**config.mk**
```make
export PLATFORM = asap7
export DESIGN_NAME = rf_write_arbiter_flat
export DESIGN_NICKNAME = d
export VERILOG_FILES = /design/src/rtl/rf_write_arbiter_if.sv /design/src/rtl/rf_write_arbiter.sv /design/src/flat_wrapper.sv
export SDC_FILE = /design/constraint.sdc
export NUM_CORES = 1
export LEC_CHECK = 0
export ABC_AREA = 1
export BUFFER_PORTS_ARGS = -buffer_cell BUFx4_ASAP7_75t_R
export CAP_MARGIN = 20
export CORE_AREA = 1 1 16.5 16.7
export CORNER = TC
export DETAILED_ROUTE_END_ITERATION = 12
export DIE_AREA = 0 0 17.5 17.7
export PLACE_DENSITY = 0.82
export REMOVE_ABC_BUFFERS = 1
export SLEW_MARGIN = 25
export SYNTH_ARGS = -nofsm -noshare
export SYNTH_HDL_FRONTEND = slang
export SYNTH_SLANG_ARGS = --single-unit
```
**constraint.sdc**
```tcl
# times in ps, capacitances in fF
create_clock -name clk -period 580 [get_ports clk]
set_clock_uncertainty 15 [all_clocks]
set_input_delay 58 -clock clk [delete_from_list [all_inputs] [get_ports clk]]
set_output_delay 58 -clock clk [all_outputs]
set_load 2 [all_outputs]
```
**src/rtl/rf_write_arbiter_if.sv**
```systemverilog
// rtl/rf_write_arbiter_if.sv - producer and register-file write bundle for rf_write_arbiter
interface rf_write_arbiter_if #(
  parameter int DATA_WIDTH = 32,
  parameter int ADDR_WIDTH = 5,
  parameter int FIFO_DEPTH = 4
);
  localparam int CW = $clog2(FIFO_DEPTH) + 1;

  logic                  a_valid;
  logic                  a_ready;
  logic [ADDR_WIDTH-1:0] a_address;
  logic [DATA_WIDTH-1:0] a_data;

  logic                  b_valid;
  logic                  b_ready;
  logic [ADDR_WIDTH-1:0] b_address;
  logic [DATA_WIDTH-1:0] b_data;

  logic                  rf_write_enable;
  logic [ADDR_WIDTH-1:0] rf_write_address;
  logic [DATA_WIDTH-1:0] rf_write_data;
  logic [CW-1:0]         b_count;
  logic                  idle;

  modport slave (
    input  a_valid, a_address, a_data, b_valid, b_address, b_data,
    output a_ready, b_ready, rf_write_enable, rf_write_address, rf_write_data, b_count, idle
  );

  modport master (
    output a_valid, a_address, a_data, b_valid, b_address, b_data,
    input  a_ready, b_ready, rf_write_enable, rf_write_address, rf_write_data, b_count, idle
  );
endinterface

```
**src/rtl/rf_write_arbiter.sv**
```systemverilog
// rtl/rf_write_arbiter.sv - register file write-port arbiter, A priority, buffered B with anti-starvation
module rf_write_arbiter #(
  parameter int DATA_WIDTH = 32,
  parameter int ADDR_WIDTH = 5,
  parameter int FIFO_DEPTH = 4,
  parameter int MAX_WAIT   = 3
) (
  input logic              clk,
  input logic              reset,
  rf_write_arbiter_if.slave bus
);
  localparam int PW = $clog2(FIFO_DEPTH);
  localparam int CW = PW + 1;
  localparam int WW = $clog2(MAX_WAIT + 1);
  localparam int EW = ADDR_WIDTH + DATA_WIDTH;

  logic [EW-1:0]         mem [FIFO_DEPTH];
  logic [PW-1:0]         wr_ptr;
  logic [PW-1:0]         rd_ptr;
  logic [CW-1:0]         count;
  logic [WW-1:0]         wait_cnt;

  logic                  empty;
  logic                  full;
  logic                  force_b;
  logic                  sel_a;
  logic                  pop;
  logic                  push;
  logic [ADDR_WIDTH-1:0] sel_addr;
  logic [DATA_WIDTH-1:0] sel_data;

  assign empty   = (count == '0);
  assign full    = (count == CW'(FIFO_DEPTH));
  assign force_b = !empty && (wait_cnt == WW'(MAX_WAIT));
  assign sel_a   = bus.a_valid && !force_b;
  assign pop     = !sel_a && !empty;
  // Fullness is judged before any same-cycle pop, so a full queue never accepts.
  assign push    = bus.b_valid && !full;

  assign sel_addr = sel_a ? bus.a_address : mem[rd_ptr][EW-1:DATA_WIDTH];
  assign sel_data = sel_a ? bus.a_data    : mem[rd_ptr][DATA_WIDTH-1:0];

  assign bus.a_ready = !force_b;
  assign bus.b_ready = !full;
  assign bus.b_count = count;
  assign bus.idle    = empty && !bus.rf_write_enable;

  always_ff @(posedge clk) begin
    if (push) begin
      mem[wr_ptr] <= {bus.b_address, bus.b_data};
    end
  end

  always_ff @(posedge clk or posedge reset) begin
    if (reset) begin
      wr_ptr   <= '0;
      rd_ptr   <= '0;
      count    <= '0;
      wait_cnt <= '0;
    end else begin
      if (push) begin
        wr_ptr <= wr_ptr + 1'b1;
      end
      if (pop) begin
        rd_ptr <= rd_ptr + 1'b1;
      end
      case ({push, pop})
        2'b10:   count <= count + 1'b1;
        2'b01:   count <= count - 1'b1;
        default: count <= count;
      endcase
      // Counts edges the head was bypassed; force_b pops it at MAX_WAIT, so it never overflows.
      if (empty || pop) begin
        wait_cnt <= '0;
      end else begin
        wait_cnt <= wait_cnt + 1'b1;
      end
    end
  end

  always_ff @(posedge clk or posedge reset) begin
    if (reset) begin
      bus.rf_write_enable  <= 1'b0;
      bus.rf_write_address <= '0;
      bus.rf_write_data    <= '0;
    end else if (sel_a || pop) begin
      bus.rf_write_enable  <= (sel_addr != '0);
      bus.rf_write_address <= sel_addr;
      bus.rf_write_data    <= sel_data;
    end else begin
      bus.rf_write_enable  <= 1'b0;
    end
  end
endmodule

```
**src/flat_wrapper.sv**
```systemverilog
// flat-port wrapper written by rule: the top's interface ports become plain ports
module rf_write_arbiter_flat 
#(
  parameter int DATA_WIDTH = 32,
  parameter int ADDR_WIDTH = 5,
  parameter int FIFO_DEPTH = 4,
  parameter int MAX_WAIT   = 3
)
  (clk, reset, bus_a_valid, bus_a_address, bus_a_data, bus_b_valid, bus_b_address, bus_b_data, bus_a_ready, bus_b_ready, bus_rf_write_enable, bus_rf_write_address, bus_rf_write_data, bus_b_count, bus_idle);
  rf_write_arbiter_if #(.DATA_WIDTH(DATA_WIDTH), .ADDR_WIDTH(ADDR_WIDTH), .FIFO_DEPTH(FIFO_DEPTH)) bus_i ();
  input logic clk;
  input logic reset;
  input wire logic [$bits(bus_i.a_valid)-1:0] bus_a_valid;
  input wire logic [$bits(bus_i.a_address)-1:0] bus_a_address;
  input wire logic [$bits(bus_i.a_data)-1:0] bus_a_data;
  input wire logic [$bits(bus_i.b_valid)-1:0] bus_b_valid;
  input wire logic [$bits(bus_i.b_address)-1:0] bus_b_address;
  input wire logic [$bits(bus_i.b_data)-1:0] bus_b_data;
  output wire logic [$bits(bus_i.a_ready)-1:0] bus_a_ready;
  output wire logic [$bits(bus_i.b_ready)-1:0] bus_b_ready;
  output wire logic [$bits(bus_i.rf_write_enable)-1:0] bus_rf_write_enable;
  output wire logic [$bits(bus_i.rf_write_address)-1:0] bus_rf_write_address;
  output wire logic [$bits(bus_i.rf_write_data)-1:0] bus_rf_write_data;
  output wire logic [$bits(bus_i.b_count)-1:0] bus_b_count;
  output wire logic [$bits(bus_i.idle)-1:0] bus_idle;
  assign bus_i.a_valid = bus_a_valid;
  assign bus_i.a_address = bus_a_address;
  assign bus_i.a_data = bus_a_data;
  assign bus_i.b_valid = bus_b_valid;
  assign bus_i.b_address = bus_b_address;
  assign bus_i.b_data = bus_b_data;
  assign bus_a_ready = bus_i.a_ready;
  assign bus_b_ready = bus_i.b_ready;
  assign bus_rf_write_enable = bus_i.rf_write_enable;
  assign bus_rf_write_address = bus_i.rf_write_address;
  assign bus_rf_write_data = bus_i.rf_write_data;
  assign bus_b_count = bus_i.b_count;
  assign bus_idle = bus_i.idle;
  rf_write_arbiter #(.DATA_WIDTH(DATA_WIDTH), .ADDR_WIDTH(ADDR_WIDTH), .FIFO_DEPTH(FIFO_DEPTH), .MAX_WAIT(MAX_WAIT)) u_core (.clk(clk), .reset(reset), .bus(bus_i));
endmodule
```
# Yosys cells after proc, flatten, opt, wreduce, memory -nomap -nowiden
# Memories as Yosys holds them, arrays and structs flattened.
# Cells that the tools add are included.
# Widths: inputs -> output; s select.
dict set report op_classes {
  add_sub_neg 5
  eq_ne 4
  muxes 7
  reduce_logical 15
}
# op count
set ops {}
lappend ops {{$mux 32} 1}
lappend ops {{$add 2x1->2 const B} 3}
lappend ops {{$pmux 3 s2} 1}
lappend ops {{$logic_and 1x1->1} 5}
lappend ops {{$logic_not 1->1} 5}
lappend ops {{$mux 5} 1}
lappend ops {{$reduce_bool 5->1} 1}
lappend ops {{$eq 2x2->1 const B} 2}
lappend ops {{$add 3x1->3 const B} 1}
lappend ops {{$eq 3x3->1 const B} 1}
lappend ops {{$logic_not 3->1} 1}
lappend ops {{$mux 1} 3}
lappend ops {{$sub 3x1->3 const B} 1}
lappend ops {{$eq 2x1->1 const B} 1}
lappend ops {{$logic_or 1x1->1} 2}
lappend ops {{$mux 2} 1}
lappend ops {{$reduce_bool 2->1} 1}
dict set report totals {
  output_inout_bits 44
  elab_cells 39
  in_bits 78
  register_bits 47
  n_memories 1
  mem_bits_rw 148
}
# memory depth word_bits read_ports rd_clocked_by_memory_dff write_ports line_no
set mem_list {}
lappend mem_list {u_core.mem 4 37 1 0 1 rf_write_arbiter.sv:17} ;# logic [EW-1:0] mem [FIFO_DEPTH];

# Depth between registers and ports, before layout
# Gate-level depths: netlist of run 1.
dict set report depth {
  depth_word 9
  ltp_mapped 9
  ltp_nobuf 8
}

# Least setup slack after synthesis of run 1
# Ideal clock, no wire load.
dict set report synth_timing {
  path_type {register to register}
  start {reg u_core.count[0] (netlist: u_core.bus.b_count[0])}
  end {mem u_core.mem[1][32] (netlist bit)}
  path_buffers 2
  synth_period_minus_slack_ps 307.7
  t_arrival_ps 275.1
  setup_slack_ps 272.3
  required_ps 547.5
  path_stages_with_launch 10
  setup_ps 17.5
  path_cell_list {DFFASRHQNx1 NAND2x2 INVx3 NAND2x2 NAND2x2 OR3x1 BUFx6f BUFx12f NAND2x1 OA21x2}
}
dict set report synth_via {
  elab_chain_cells 5
}
# element line_no
set synth_rtl {}
lappend synth_rtl {{start, declared} rf_write_arbiter.sv:20} ;# logic [CW-1:0] count;
lappend synth_rtl {{start signal, assigned} rf_write_arbiter.sv:68} ;# 2'b10: count <= count + 1'b1;
lappend synth_rtl {{start signal, assigned} rf_write_arbiter.sv:69} ;# 2'b01: count <= count - 1'b1;
lappend synth_rtl {{start signal, assigned} rf_write_arbiter.sv:70} ;# default: count <= count;
lappend synth_rtl {{$eq 3x3->1} rf_write_arbiter.sv:33} ;# assign full = (count == CW'(FIFO_DEPTH));
lappend synth_rtl {{$logic_not 1->1} --}
lappend synth_rtl {{net bus_b_ready} flat_wrapper.sv:20} ;# output wire logic [$bits(bus_i.b_ready)-1:0] bus_b_ready;
lappend synth_rtl {{$logic_and 1x1->1} rf_write_arbiter.sv:38} ;# assign push = bus.b_valid && !full;
lappend synth_rtl {{$mux 1} rf_write_arbiter.sv:49} ;# if (push) begin
lappend synth_rtl {{$mux 1 (not written as such)} rf_write_arbiter.sv:50} ;# mem[wr_ptr] <= {bus.b_address, bus.b_data};
lappend synth_rtl {{end, declared} rf_write_arbiter.sv:17}
# The timed path passes the listed nets, and every way through them passes these cells.

# Worst setup path after layout of run 1
dict set report layout_timing {
  start {reg u_core.count[0] (netlist: u_core.bus.b_count[0])}
  end {mem u_core.mem[0][28] (netlist bit)}
}
dict set report layout_via {
  elab_chain_cells 5
}
# element line_no
set layout_rtl {}
lappend layout_rtl {{$eq 3x3->1} rf_write_arbiter.sv:33}
lappend layout_rtl {{$logic_not 1->1} rf_write_arbiter.sv:38}
lappend layout_rtl {{$logic_and 1x1->1} rf_write_arbiter.sv:38}
lappend layout_rtl {{$mux 1} rf_write_arbiter.sv:49}
lappend layout_rtl {{$mux 1 (not written as such)} rf_write_arbiter.sv:50}
# No other way between the ends.

==> results of run 1 <==
layer usage:
metal / wire length (µm) / up-vias / track usage [%]
M3: 1170 / 473 / 18.8
M6: 0 / 0 / 0
M5: 85 / 0 / 2.50
M1: - / 3510 / -
M7: 0 / - / 0
M2: 944 / 4808 / 22.5
M4: 223 / 83 / 2.71
report_power, final:
part           leakage, nW  switching [mW]  internal, mW
clock network         9.17           0.146         0.208
logic                 71.5           0.467         0.540
registers             41.9           0.134         0.737
stage by stage:
| step | worst slack (ps) | setup TNS, ps | area [µm²] | util, % |
|---|---|---|---|---|
| after detailed placement | 172 | 0 | 142 | 59.9 |
| final | 154 | 0 | 155 | 65.2 |
| after CTS | 171 | 0 | 154 | 64.6 |
| after global placement | 182 | 0 | 142 | 59.9 |
| after global routing | 155 | 0 | 155 | 65.2 |
| after floorplan | -153 | -5321 | 126 | - |
worst paths after layout:
path,from,endpoint,slack [ps],depth (start not counted)
worst max-delay path,u_core.bus.b_count[0]$_DFFE_PP0P_,u_core.mem[0][28]$_DFFE_PP_,154,8
max in group asynchronous,reset,u_core.bus.rf_write_data[24]$_DFFE_PP0P_,457,5
worst min-delay path,bus_a_data[19],u_core.bus.rf_write_data[19]$_DFFE_PP0P_,3,4
min in group asynchronous,reset,u_core.bus.rf_write_data[8]$_DFFE_PP0P_,15,4
worst max register to register,u_core.bus.b_count[0]$_DFFE_PP0P_,u_core.mem[0][28]$_DFFE_PP_,154,8
worst min register to register,u_core.bus.rf_write_data[8]$_DFFE_PP0P_,u_core.bus.rf_write_data[8]$_DFFE_PP0P_,43,1
layout by cell type, fill, tap and decap left out, types with 2 or more instances in the layout:
cell type / instances
AO21x1_ASAP7_75t_R: 170
NAND2x1_ASAP7_75t_R: 161
OA21x2_ASAP7_75t_R: 150
DFFHQNx1_ASAP7_75t_R: 148
BUFx4_ASAP7_75t_R: 122
BUFx2_ASAP7_75t_R: 85
INVx1_ASAP7_75t_R: 53
DFFASRHQNx1_ASAP7_75t_R: 47
TIEHIx1_ASAP7_75t_R: 47
AOI21x1_ASAP7_75t_R: 38
AOI22x1_ASAP7_75t_R: 32
NOR2x1_ASAP7_75t_R: 20
BUFx10_ASAP7_75t_R: 18
OAI21x1_ASAP7_75t_R: 15
BUFx3_ASAP7_75t_R: 11
INVx3_ASAP7_75t_R: 6
XOR2x2_ASAP7_75t_R: 5
INVx2_ASAP7_75t_R: 4
NAND3x1_ASAP7_75t_R: 4
OR3x1_ASAP7_75t_R: 4
BUFx24_ASAP7_75t_R: 4
NAND2x2_ASAP7_75t_R: 3
AND3x1_ASAP7_75t_R: 3
INVx6_ASAP7_75t_R: 2
state kept, by name, summed over array words and instances, names as in the netlist:
name	count
u_core.bus.b_count	3
u_core.bus.rf_write_address	5
u_core.bus.rf_write_data	32
u_core.bus.rf_write_enable	1
u_core.mem	148
u_core.rd_ptr	2
u_core.wait_cnt	2
u_core.wr_ptr	2
cells by family (layout without fill, tap and decap cells):
kind of cell           after synthesis  after routing  synth area share [%]
AND/OR/NAND/NOR                    197            197                  13.6
XOR/XNOR                             6              6                 0.738
AO/OA/AOI/OAI                      406            406                  31.6
buffers and inverters              130            308                  7.25
other                                1             47                0.0336
flip-flops                         195            195                  46.8
repair_timing:
action | 4_1_cts | 5_1_grt
setup endpoints to repair | 0 | 0
hold endpoints to repair | 180 | 25
hold buffers | 69 | 14
cells in the mapped netlist (all sizes together):
master,n,area [µm²]
TIEHI,1,0.0437
OAI21,15,1.75
XOR2,5,0.802
XNOR2,1,0.160
DFFASRHQN,47,17.8
AOI22,32,4.67
NOR2,20,1.75
OAI22,1,0.146
AO21,170,14.9
INV,58,2.58
OA21,150,15.3
NAND3,4,0.642
OR3,4,0.350
DFFHQN,148,43.2
AND3,3,0.262
NAND2,164,14.5
BUF,72,6.87
AND2,2,0.233
AOI21,38,4.43
area by class of cell:
type / instances / share of cell area [%]
clock buffer: 25 / 3.60
timing repair buffer: 218 / 12.9
clock inverter: 7 / 0.386
tie: 47 / 1.33
sequential: 195 / 39.3
tap: 114 / 2.14
multi-input combinational: 609 / 38.6
inverter: 58 / 1.69
worst max-delay path, stage by stage, from the launching register on:
cell	delay (ps)
DFFASRHQNx1_ASAP7_75t_R	81
NAND2x2_ASAP7_75t_R	34
INVx3_ASAP7_75t_R	15
NAND2x2_ASAP7_75t_R	15
NAND2x2_ASAP7_75t_R	18
OR3x1_ASAP7_75t_R	83
BUFx6f_ASAP7_75t_R	57
NAND2x1_ASAP7_75t_R	29
OA21x2_ASAP7_75t_R	26
==> reports/results.ini, run 1 <==
[place]
gpl.final_weighted_congestion = 0.539
place_hpwl_um = 1460
port_buffers = 121
place.detailed.instances = 1156

[sta]
grt_setup_unrepaired = no
fin_crit_sh_pct = 73.4
tightest_slew_margin_relative_to_the_limit_pct = 22.3
hold_violations = 0
timing.fmax_mhz = 2350
count_of_final_setup_violators = 0
tightest_pin_transition_ps = 249
clock_period_minus_final_worst_setup_slack_ps = 426
report.final.slew_viol_count = 0
smallest_hold_slack_ps = 2.73

[worst_setup_path]
crit_path_end_kind = flip-flop
cp_max_fo = 58
path_class = flip-flop to flip-flop
setup.worst_path.start_class = flip-flop
worst-endpoint-arrival_ps = 481
critical_path_required_ps = 636

[die]
start_util_pct = 54.8
placement_rows = 57
chipWidth_um = 17.5
die_area_um2 = 310
io-pin-count = 122
core_area_um2 = 238
die-height_um = 17.7

[yosys]
synthesis.area_per_instance_um2 = 0.139
synth_area_um2 = 130
synth_seq_area_share_pct = 46.8
post_synthesis_cell_type_count = 26
ys_ff_latch = 195
yosysWarnings = 1
syn_inst = 935

[grt]
grt_pass1_vias = 8349
first_pass_grt_wire_length_um = 3960
grt-ovfl-total = 0
maximum_number_of_pins_on_one_net_before_global_route_repair = 80
groute.usage.overall_pct = 9.49

[route]
post_drt_via_cell_ratio = 6.97
route.detailed.wl_per_inst_um = 1.90
finalWirelength_um = 2420
detailroute.via_count = 8874
detailedRoute.firstIterationViolations = 198
drt_pre_antenna_iters = 4
detail_route.drc_violations = 0
drtAntennaViolNets = 0

[cts]
post_cts_setup_buffers = 0
cts_bufs_inserted = 17
tritoncts = done
cts.reportedPaths.clkPinSlew_ps = 19
clock_latency_ps = 85
clock_tree.htree_level_count = 4
cts.sinks = 195
cts_repair_resize_count = 0
cts_max_path_buffers = 2
ctsRootBufferMaster = BUFx4_ASAP7_75t_R

[run_status]
run_status = finished, final reports clean

[final_layout]
syn2layout_area_growth_pct = 18.9
antenna_cells = 0
register_area_um2 = 61.0
final_net_count = 1224
final_cell_count_no_fill = 1273
fillers = 1214
multi_input_comb_area_um2 = 59.9
ratio_of_cells_with_drive_above_1_in_the_final_layout_pct = 35.9

[power]
leakage_nw = 123
vdd_ir_drop_max_v = 0.00672
power_density_over_the_cells_nw_per_um2 = 14400
design_power_total_mw = 2.23

[job]
max-cap-violations = 0

[min_path]
hold_class = primary input to flip-flop

(Power assumes the default switching activity.)
==> inputs of run 2 (changes only) <==
CORE_AREA = 1 1 16.8 17   (was 1 1 16.5 16.7)
DIE_AREA = 0 0 17.8 18   (was 0 0 17.5 17.7)
PLACE_DENSITY = 0.83   (was 0.82)
clock period = 345 ps   (was 580 ps; I/O delays follow)
==> reports/results.ini, run 2 (same netlist as run 1, synthesis figures left out) <==
[sta]
grt_setup_unrepaired = no
fin_crit_sh_pct = 97.4
tightest_slew_margin_relative_to_the_limit_pct = 61.7
smallest_hold_slack_ps = 3.56
hold_violations = 0
clock_period_minus_final_worst_setup_slack_ps = 336
timing.setup.tns_ps = 0
report.final.slew_viol_count = 0
worst_slack_ps = 8.87
count_of_final_setup_violators = 0
tightest_pin_transition_ps = 123
timing.fmax_mhz = 2980

[final_layout]
syn2layout_area_growth_pct = 25.7
final_cell_count_no_fill = 1396
final_common_cell = BUFx2_ASAP7_75t_R
register_area_um2 = 61.0
fillers = 1138
registers.top_by_ff_count = u_core.mem
multi_input_comb_area_um2 = 59.9
antenna_cells = 0
final_net_count = 1345
stdcell_area_um2 = 164
ratio_of_cells_with_drive_above_1_in_the_final_layout_pct = 42.0
largest_register_ffs = 148
most_frequent_cells_in_the_layout = 193 x BUFx2_ASAP7_75t_R, 170 x AO21x1_ASAP7_75t_R, 161 x NAND2x1_ASAP7_75t_R
layout_top_registers = u_core.mem (148), u_core.bus.rf_write_data (32), u_core.bus.rf_write_address (5)
final_util_pct = 66.3

[die]
start_util_pct = 52.8
die-height_um = 18
io-pin-count = 122
die_area_um2 = 320
placement_rows = 58
chipWidth_um = 17.8
core_area_um2 = 247

[worst_setup_path]
path_class = flip-flop to flip-flop
timing.critical_path.cells = NAND2x2 -> INVx3 -> NAND2x2 -> NAND2x2 -> OR3x1 -> BUFx6f -> NAND2x1 -> OA21x2
crit_path_max_cell_delay_ps = 75
setup.worst_path.start_class = flip-flop
cp_max_fo = 39
worst-endpoint-arrival_ps = 391
crit_path_end_kind = flip-flop
crit_path_top_cell_by_count = NAND2x2_ASAP7_75t_R
regToRegEndpoint = u_core.mem[1][19]$_DFFE_PP_
worst_path_dominant_cell_family = simple AND/OR/NAND/NOR gates
rr_worst_depth = 8
critical_path_required_ps = 400
critical_path.n_buffers_inverters = 2
setup.reg_to_reg.worst_slack_ps = 9
timing.rr.start = u_core.bus.b_count[1]$_DFFE_PP0P_
cp_slowest_cell = DFFASRHQNx1_ASAP7_75t_R

[power]
internal_power_mw = 2.46
seqPwrFrac_pct = 39.2
combPwrFrac_pct = 47.4
design_power_total_mw = 3.74
power_density_over_the_cells_nw_per_um2 = 22800
net-switching-power_mw = 1.28
vdd_ir_drop_max_v = 0.0132
sw_frac_of_total_pct = 34.1
leakage_nw = 132
clock_power_share_pct = 13.4

[route]
post_drt_via_cell_ratio = 6.87
route.detailed.wl_per_inst_um = 1.83
drtAntennaViolNets = 0
drt_pre_antenna_iters = 4
detailroute.via_count = 9591
finalWirelength_um = 2560
detailedRoute.firstIterationViolations = 164
detail_route.drc_violations = 0

[grt]
grt_pass1_vias = 8853
first_pass_grt_wire_length_um = 4180
groute.usage.overall_pct = 9.73
maximum_number_of_pins_on_one_net_before_global_route_repair = 80
grt-ovfl-total = 0

[cts]
clock_latency_ps = 84
clock_tree.htree_level_count = 4
cts_max_path_buffers = 2
tritoncts = done
cts.reportedPaths.clkPinSlew_ps = 18
cts_bufs_inserted = 17
cts_repair_resize_count = 0
ctsRootBufferMaster = BUFx4_ASAP7_75t_R
cts.sinks = 195

[place]
place.detailed.instances = 1172
post_dp_cell_area_um2 = 144
gpl.final_weighted_congestion = 0.542
port_buffers = 121
place_hpwl_um = 1560
pre_cts_slack_ps = 23.9

[job]
max-cap-violations = 0

[min_path]
hold_path_depth = 4
hold_class = primary input to flip-flop
hold_end = u_core.mem[0][5]$_DFFE_PP_
hold_path.startpoint = bus_b_data[5]

[run_status]
run_status = finished, final reports clean

-- run 2: repair_timing --
item,CTS,global route
endpoints found under the setup margin,0,1
setup buffers,0,1
hold endpoints to repair,213,27
hold buffers,181,8
-- run 2: final cells by class --
type | instances | share of cell area, %
tie cells | 47 | 1.26
repair buffers | 339 | 18.3
clock inverters | 6 | 0.329
inverters | 58 | 1.60
multi-input cells | 609 | 36.6
well taps | 116 | 2.06
flip-flops and latches | 195 | 37.2
clock buffers | 26 | 2.70
-- run 2: worst max-delay path by stage --
stage | from | end | slack (ps) | depth (start not counted)
global placement | u_core.bus.b_count[1]$_DFFE_PP0P_ | u_core.mem[3][2]$_DFFE_PP_ | 32 | 8
detailed placement | u_core.bus.b_count[1]$_DFFE_PP0P_ | u_core.mem[3][2]$_DFFE_PP_ | 24 | 8
CTS | u_core.bus.b_count[1]$_DFFE_PP0P_ | bus_idle | 11 | 5
global route | u_core.bus.b_count[1]$_DFFE_PP0P_ | bus_idle | 4 | 5
finish | u_core.bus.b_count[1]$_DFFE_PP0P_ | u_core.mem[1][19]$_DFFE_PP_ | 9 | 8
floorplan | u_core.rd_ptr[0]$_DFFE_PP0P_ | u_core.bus.rf_write_enable$_DFF_PP0_ | -388 | 8
-- run 2: worst reg2reg max path, delay by kind of cell (launching register included) --
| kind | cells | stage delay (ps) |
|---|---|---|
| AOI/OAI and AO/OA | 1 | 25 |
| DFF | 1 | 75 |
| buffers and inverters | 2 | 46 |
| and+or+nand+nor | 5 | 160 |
-- run 2: power groups by stage --
stage / clock network (mW) / registers, mW / logic [mW]
floorplan: 0 / 1.52 / 1.37
global placement: 0 / 1.49 / 1.68
detailed placement: 0 / 1.49 / 1.70
CTS: 0.503 / 1.47 / 1.76
global route: 0.520 / 1.49 / 1.86
finish: 0.500 / 1.47 / 1.77
-- run 2: metal layers --
metal | track usage, % | routed length, µm | up-vias
M7 | 0 | 0 | -
M6 | 0 | 0 | 0
M5 | 2.72 | 79 | 0
M4 | 2.37 | 234 | 80
M3 | 19.1 | 1240 | 516
M2 | 23.5 | 1010 | 5243
M1 | - | - | 3752
